===== src/rtl/onehot_encoder_pipe.sv =====
// Registered one-hot / priority encoder with valid-ready handshakes on both sides.
// Optional saturating error counter enabled by defining ONEHOT_ERR_CNT_EN.
module onehot_encoder_pipe #(
    parameter  int N     = 8,
    parameter  int MODE  = 0,
    parameter  int CNT_W = 8,
    localparam int W     = $clog2(N)
) (
    input  logic         clk,
    input  logic         rst,
    input  logic [N-1:0] in_vec,
    input  logic         in_valid,
    output logic         in_ready,
    output logic [W-1:0] out_code,
    output logic         out_err,
    output logic         out_valid,
    input  logic         out_ready
`ifdef ONEHOT_ERR_CNT_EN
    ,
    output logic [CNT_W-1:0] err_cnt,
    input  logic             err_clr
`endif
);

    if (N < 2 || N > 256 || CNT_W < 1) begin : g_bad_param
        $error("onehot_encoder_pipe: N must be 2..256 and CNT_W >= 1");
    end

    logic [W-1:0] r_code;
    logic         r_err;
    logic         r_valid;

    logic [W-1:0] w_low_idx;
    logic         w_zero;
    logic         w_multi;
    logic         w_err;
    logic [W-1:0] w_code;
    logic         w_accept;

    always_comb begin
        w_low_idx = '0;
        for (int i = N - 1; i >= 0; i--) begin
            if (in_vec[i]) begin
                w_low_idx = W'(i);
            end
        end
    end

    // Clearing the lowest set bit leaves something only if more than one bit was set.
    assign w_zero   = (in_vec == '0);
    assign w_multi  = ((in_vec & (in_vec - {{(N-1){1'b0}}, 1'b1})) != '0);
    assign w_err    = w_zero || ((MODE == 0) && w_multi);
    assign w_code   = w_err ? '0 : w_low_idx;

    assign in_ready = !r_valid || out_ready;
    assign w_accept = in_valid && in_ready;

    always_ff @(posedge clk) begin
        if (rst) begin
            r_valid <= 1'b0;
            r_code  <= '0;
            r_err   <= 1'b0;
        end else if (w_accept) begin
            r_valid <= 1'b1;
            r_code  <= w_code;
            r_err   <= w_err;
        end else if (out_ready) begin
            r_valid <= 1'b0;
        end
    end

    assign out_code  = r_code;
    assign out_err   = r_err;
    assign out_valid = r_valid;

`ifdef ONEHOT_ERR_CNT_EN
    logic [CNT_W-1:0] r_cnt;

    // A clear coinciding with an erroneous accept still counts that error.
    always_ff @(posedge clk) begin
        if (rst) begin
            r_cnt <= '0;
        end else if (err_clr) begin
            r_cnt <= (w_accept && w_err) ? {{(CNT_W-1){1'b0}}, 1'b1} : '0;
        end else if (w_accept && w_err && (r_cnt != '1)) begin
            r_cnt <= r_cnt + 1'b1;
        end
    end

    assign err_cnt = r_cnt;
`endif

endmodule


===== config.mk =====
export PLATFORM = ihp-sg13g2
export DESIGN_NAME = onehot_encoder_pipe
export DESIGN_NICKNAME = d
export VERILOG_FILES = /design/src/rtl/onehot_encoder_pipe.sv
export SDC_FILE = /design/constraint.sdc
export NUM_CORES = 1
export LEC_CHECK = 0
export ABC_AREA = 1
export BUFFER_PORTS_ARGS = -buffer_cell sg13g2_buf_1
export CAP_MARGIN = 10
export CORE_AREA = 30 30 93 96
export DETAILED_ROUTE_END_ITERATION = 8
export DIE_AREA = 0 0 123 126
export HOLD_SLACK_MARGIN = 0.05
export SLEW_MARGIN = 20
export SYNTH_ARGS = -nofsm -noshare
export SYNTH_HDL_FRONTEND = slang
export SYNTH_SLANG_ARGS = --single-unit

===== constraint.sdc =====
create_clock -name clk -period 1.1 [get_ports clk]
set_input_delay 0.165 -clock clk [delete_from_list [all_inputs] [get_ports clk]]
set_output_delay 0.165 -clock clk [all_outputs]
set_load 0.02 [all_outputs]

Yosys cells after proc, flatten, opt, wreduce, memory -nomap -nowiden
Index checks and enable logic that the tools add are counted.
{ "classes": {"n_reduce_logical": 7, "muxes": 11, "bitwise_logic": 1, "n_addsub": 1} }
{ "op_table": {"columns": ["cell", "count"], "rows": [
  ["$mux 3", 9],
  ["$and 8x8->8", 1],
  ["$logic_not 8->1", 1],
  ["$reduce_bool 8->1", 1],
  ["$sub 8x1->8 const B", 1],
  ["$logic_or 1x1->1", 2],
  ["$mux 1", 2],
  ["$reduce_bool 2->1", 1],
  ["$logic_and 1x1->1", 1],
  ["$logic_not 1->1", 1]
]} }
{ "totals": {"output_inout_bits": 6, "word_cells": 23, "in_bits": 12, "register_bits": 5} }

Depth between registers and ports, before layout
Gate-level depths: netlist (run 1).
{ "logic_depth": {"depth_word": 9, "ltp_mapped": 9, "ltp_nobuf": 9} }

Least setup slack after synthesis (run 1)
No wires, ideal clock.
{ "synth_path": {"kind": "flip-flop to flip-flop", "startpoint": "register r_valid (netlist: out_valid)", "endpoint": "register r_code[0] (netlist: out_code[0])", "path_slack_ps": 311, "setup_ps": 118, "path_buffers": 0, "period_less_slack_ps": 789, "arrival_time_ps": 671, "t_required_ps": 982, "path_stages_with_launch": 8, "cell_sequence": "dfrbpq_1 -> a21oi_2 -> nand3_1 -> nand2_2 -> nand2_2 -> nor2_2 -> nor2b_1 -> nor2b_2"} }
{ "synth_via": {"elab_chain_len": 3} }
{ "synth_rtl": {"columns": ["element", "line_no", "text"], "rows": [
  ["start: declaration", "31", "logic r_valid;"],
  ["start signal: assignment", "60", "r_valid <= 1'b0;"],
  ["start signal: assignment", "64", "r_valid <= 1'b1;"],
  ["start signal: assignment", "68", "r_valid <= 1'b0;"],
  ["$logic_not 1->1", "55", "assign in_ready = !r_valid || out_ready;"],
  ["$logic_or 1x1->1", "55", null],
  ["$logic_and 1x1->1", "56", "assign w_accept = in_valid && in_ready;"],
  ["end signal: assignment", "65", "r_code <= w_code;"],
  ["end: declaration", "29", "logic [W-1:0] r_code;"]
]} }
Every way passes these cells.
A chain may end at the register's enable or synchronous reset.

Final worst setup path (run 1)
Ends and elaborated chain as after synthesis.

==> impl_metrics.yaml, run 1 <==
timing:
  fin_crit_ns: 0.824
  slew_viol_final: 0
  max_slew_margin_pct: 95.5
  fin_worst_skew_ns: 0.00420
  setup_violations: 0
  drv_fanout: 0
  worst_slack_ns: 0.276
  tns_ns: 0
  hold_violations: 0
  fmax_mhz: 1210
  rsz0062_at_grt: "false"
  period_share_pct: 74.9
  worst_pin_slew_ns: 0.112
routing:
  drt-total-wl_mm: 1.63
  ant_nets: 0
  drtPass1Iterations: 4
  drc_errors: 0
  viasPerCell: 4.55
  drt_iter0_markers: 23
  avgRoutedWirePerCell_um: 18.5
  vias: 400
cts:
  cts_resized: 0
  clk_latency_ns: 0.15
  cts_buffer_depth: 2
  cts_tree: "done"
  root_buffer: "buf_2"
  numCtsBuffers: 3
  cts_hold_buf: 0
  clkTransAtPathRegs_ns: 0.04
  cts_max_level: 1
  post-cts-setup-buffers: 0
  cts_sinks: 5
setup_path:
  path_buf_inv: 0
  cp-end-kind: "register"
  path_max_fanout: 4
  crit_type: "register to register"
  critPathSlowestCell: "dfrbpq_1"
  critPathMaxStageDelay_ns: 0.20
  cp_top_family: "simple AND/OR/NAND/NOR gates"
  crit_top_cell: "nand2_2"
  required_ns: 1.13
  worstPathArrival_ns: 0.85
  crit_chain: "a21oi_2, nand3_1, nand2_2, nand2_2, nor2_2, nor2b_1, nor2b_2"
  worstSetupStartpointType: "register"
die:
  die_h_um: 126
  core_area_um2: 4010
  n_tap_cell: 0
  io_pins: 18
  start_util_pct: 17.8
  die_area_um2: 15500
  fp.dieW_um: 123
  rows: 17
cells_and_area:
  fin_nets: 101
  area_delta_synth_final_pct: 26.0
  diodes: 0
  stdcell_area_um2: 898
  instances_no_fill: 88
  drive_above_1_share_pct: 14.8
place:
  dp_cells: 84
  dp_hpwl_mm: 1.45
  post-place-ws_ns: 0.179
  gp_congestion: 0.522
  placed_area_um2: 865
  portBuffers: 17
synth:
  syn_area_um2: 713
  synth_cell_types: 14
  ys.flop_type: "dfrbpq_1"
  yosys_warnings: 1
  seq_area_frac_synth_pct: 34.4
  synth_seq_cells: 5
  syn_area_per_cell_um2: 11.3
  synthCells: 63
power:
  ir_worst_vdd_mv: 1.25
  powerDensity_nw_per_um2: 464
  power_leakage_uw: 0.195
worst_hold_path:
  hold_path.class: "input port to register"
global_routing:
  grt_max_degree: 5
  grt_usage_pct: 1.58
  grt_pass1_wl_mm: 2.62
  grt-ovfl-total: 0
  grt_pass1_vias: 441
  antenna_found_initial: 0
flow_run:
  maxCapViolations: 0
outcome:
  status: "finished clean"
final timing paths:
check / slack (ns) / from / endpoint / cells after the start
max reg2reg: 0.28 / out_valid / out_code[0] / 7
min reg2reg: 0.30 / out_code[1] / out_code[1] / 2
min: 0.19 / rst / out_code[1] / 2
max: 0.28 / out_valid / out_code[0] / 7
through the flow:
stage	hold slack [ns]	power (uW)	util, %
5_1_grt	0.186	441	22.4
3_3_place_gp	0.291	314	21.6
2_1_floorplan	0.218	291	-
3_5_place_dp	0.294	316	21.6
6_report	0.189	417	22.4
4_1_cts	0.194	420	22.4
power by group:
group,switching [uW],internal [uW]
registers,2.08,251
clock network,47.9,56.2
logic,37.4,22.1
final cells by class:
| type | count | area, um2 |
|---|---|---|
| fillers | 301 | 3110 |
| multi-input cells | 45 | 396 |
| flip-flops and latches | 5 | 245 |
| repair buffers | 17 | 123 |
| inverters | 12 | 65.3 |
| tie cells | 5 | 36.3 |
| clock buffers | 3 | 27.2 |
| clock inverters | 1 | 5.44 |
cell usage after synthesis (2+ instances only):
cell type   n  area (um2)
dfrbpq_1    5         245
nand2_2     3        32.7
inv_1      12        65.3
nor2_1      3        21.8
nand2_1    17         123
nor2_2      5        54.4
o21ai_1     2        18.1
nand2b_1    2        18.1
nand3_1     3        27.2
a21oi_1     6        54.4
nor2b_1     2        18.1
layout by cell type, fill, tap and decap left out, types with 2 or more instances in the layout:
cell and n:
dfrbpq_1 5, nor2b_1 2, nand2_2 3, nor2_1 3, nand2_1 17, buf_2 3
tiehi 5, o21ai_1 2, inv_1 13, a21oi_1 6, buf_1 17, nand3_1 3
nand2b_1 2, nor2_2 5
sequential cells by signal (all words and copies together), names as in the netlist:
| register | cells |
|---|---|
| out_valid | 1 |
| out_code | 3 |
| out_err | 1 |
kinds of logic (layout without fill, tap and decap cells):
kind of cell	after synthesis	in the layout	synth area share (%)
AND/OR/NAND/NOR	36	36	43.3
buffers and inverters	12	33	9.16
AO/OA/AOI/OAI	9	9	12.2
flip-flops	5	5	34.4
other	1	5	1.02
routing by layer:
| metal | track usage [%] | wire length (um) | up-vias |
|---|---|---|---|
| Metal5 | 0 | 0 | - |
| Metal3 | 3.06 | 895 | 2 |
| Metal1 | - | - | 237 |
| Metal2 | 3.26 | 726 | 161 |
| Metal4 | 0 | 3 | 0 |
Power figures use the tool's default switching activity.
==> inputs of run 2 (changes only) <==
clock period = 0.8 ns   (was 1.1 ns; I/O delays follow)
==> run 2 against run 1 <==
Global-route usage rose by 0.084 points; utilization is 2.1 points higher; sequential power up 38%; critical path depth did not move; worst hold slack got worse by 0.042 ns; first-iteration DRC count is 13% higher; clock-buffer cell count is the same; clock skew fell by 0.0011 ns; via count up 11%; clock power increased by 38%; fmax rose by 9.6%; largest power group unchanged.
==> impl_metrics.yaml, run 2 (synthesized netlist as in run 1, its figures left out) <==
power:
  power_frac_comb_pct: 15.9
  p_sw_uw: 124
  seqPwrFrac_pct: 59.6
  swShare_pct: 21.2
  intPower_uw: 461
  powerDensity_nw_per_um2: 594
  power_frac_clock_pct: 24.5
  power_leakage_uw: 0.188
  ir_worst_vdd_mv: 2.47
  finalPower_uw: 584
setup_path:
  cp.depth: 7
  regToRegSetupSlack_ns: 0.05
  crit_type: "register to register"
  reg2regPathDepth: 7
  cp_top_family: "simple AND/OR/NAND/NOR gates"
  required_ns: 0.83
  path_max_fanout: 3
  path_buf_inv: 0
  critPathSlowestCell: "dfrbpq_2"
  rr_endpoint: "out_code[0]"
  r2r_start: "out_valid"
  crit_path_start: "out_valid"
  crit_chain: "a21oi_2, nand3_1, nand2_2, nand2_2, nor2_2, nor2b_2, nor2b_2"
  worstSetupStartpointType: "register"
  worstPathArrival_ns: 0.78
  critPathMaxStageDelay_ns: 0.19
  cp-end-kind: "register"
  critPathCapture: "out_code[0]"
cells_and_area:
  drive_above_1_share_pct: 15.2
  largest_reg_flops: 3
  layout_commonest_cell: "buf_1"
  diodes: 0
  layout_common_cells: "28 x buf_1, 17 x nand2_1, 13 x inv_1, 6 x a21oi_1"
  fin_nets: 112
  area_delta_synth_final_pct: 37.9
  fillers: 301
  instances_no_fill: 99
  utilization_pct: 24.5
place:
  dp_hpwl_mm: 1.56
  portBuffers: 17
  dp_cells: 93
  gp_congestion: 0.522
  post-place-ws_ns: -0.0696
routing:
  avgRoutedWirePerCell_um: 17.5
  drt_iter0_markers: 26
  drt-total-wl_mm: 1.73
  ant_nets: 0
  drtPass1Iterations: 4
  vias: 444
  drc_errors: 0
  viasPerCell: 4.48
die:
  n_tap_cell: 0
  die_area_um2: 15500
  core_area_um2: 4010
  die_h_um: 126
  fp.dieW_um: 123
  start_util_pct: 17.8
  io_pins: 18
  rows: 17
timing:
  fin_crit_ns: 0.751
  hold_violations: 0
  slew_viol_final: 0
  drv_fanout: 0
  max_slew_margin_pct: 95.8
  fin_worst_skew_ns: 0.00314
  fmax_mhz: 1330
  period_share_pct: 93.9
  worst_pin_slew_ns: 0.106
  setup_violations: 0
  worst_slack_ns: 0.0485
  rsz0062_at_grt: "true"
global_routing:
  antenna_found_initial: 0
  grt-ovfl-total: 0
  grt_max_degree: 5
  grt_pass1_wl_mm: 2.82
  grt_pass1_vias: 464
  grt_usage_pct: 1.66
cts:
  cts_hold_buf: 0
  cts_buffer_depth: 2
  numCtsBuffers: 3
  cts_max_level: 1
  cts_sinks: 5
  clkTransAtPathRegs_ns: 0.04
  cts_tree: "done"
  root_buffer: "buf_2"
  clk_latency_ns: 0.14
worst_hold_path:
  min_path_cells: 2
  hold_path.class: "input port to register"
outcome:
  status: "finished clean"
flow_run:
  maxCapViolations: 0
[run 2: cell count changes in the layout (fill, tap and decap cells not counted), sizes merged]
cell	change
buf	+11
[run 2: stage by stage]
step	instance area [um2]	hold slack, ns	setup TNS, ns
final	983	0.147	0
after global routing	983	0.150	-0.0620
after floorplan	742	0.173	0
after CTS	963	0.150	0
after global placement	931	0.291	-0.0742
after detailed placement	931	0.298	-0.184
[run 2: power groups by stage]
stage | logic, uW | registers, uW | clock network, uW
final | 93.1 | 348 | 143
after global routing | 108 | 348 | 157
after CTS | 92.8 | 347 | 145
after detailed placement | 92.6 | 351 | 0
after global placement | 90.1 | 351 | 0
after floorplan | 44.7 | 355 | 0
[run 2: final cells by class]
class	instances	area, um2	share of cell area (%)
multi-input combinational	45	399	40.6
sequential	5	247	25.1
inverter	12	65.3	6.64
clock inverter	1	5.44	0.554
timing repair buffer	28	203	20.7
clock buffer	3	27.2	2.77
tie	5	36.3	3.69
[run 2: per-layer routing]
layer	GRT usage, %	routed length (um)	part of all wire [%]	vias up
Metal4	0	3	0.17	0
Metal1	-	-	-	261
Metal3	3.20	915	53	2
Metal2	3.47	810	47	181
Metal5	0	0	0	-
[run 2: worst register-to-register path, stage delays in order (launching register included)]
cell and delay (ns):
dfrbpq_2 0.19, a21oi_2 0.08, nand3_1 0.11, nand2_2 0.06, nand2_2 0.06, nor2_2 0.06
nor2b_2 0.04, nor2b_2 0.04
[run 2: worst min path at each step]
stage,endpoint,startpoint
2_1_floorplan,out_code[1],rst
3_3_place_gp,out_code[1],out_code[1]
3_5_place_dp,out_code[1],out_code[1]
4_1_cts,out_valid,rst
5_1_grt,out_code[2],rst
6_report,out_valid,rst
[run 2: repair_timing]
| action | CTS | global route |
|---|---|---|
| setup endpoints to repair | 0 | 2 |
| setup buffers | 0 | 2 |
| endpoints found under the hold margin | 0 | 0 |
| resized for setup | 0 | 2 |
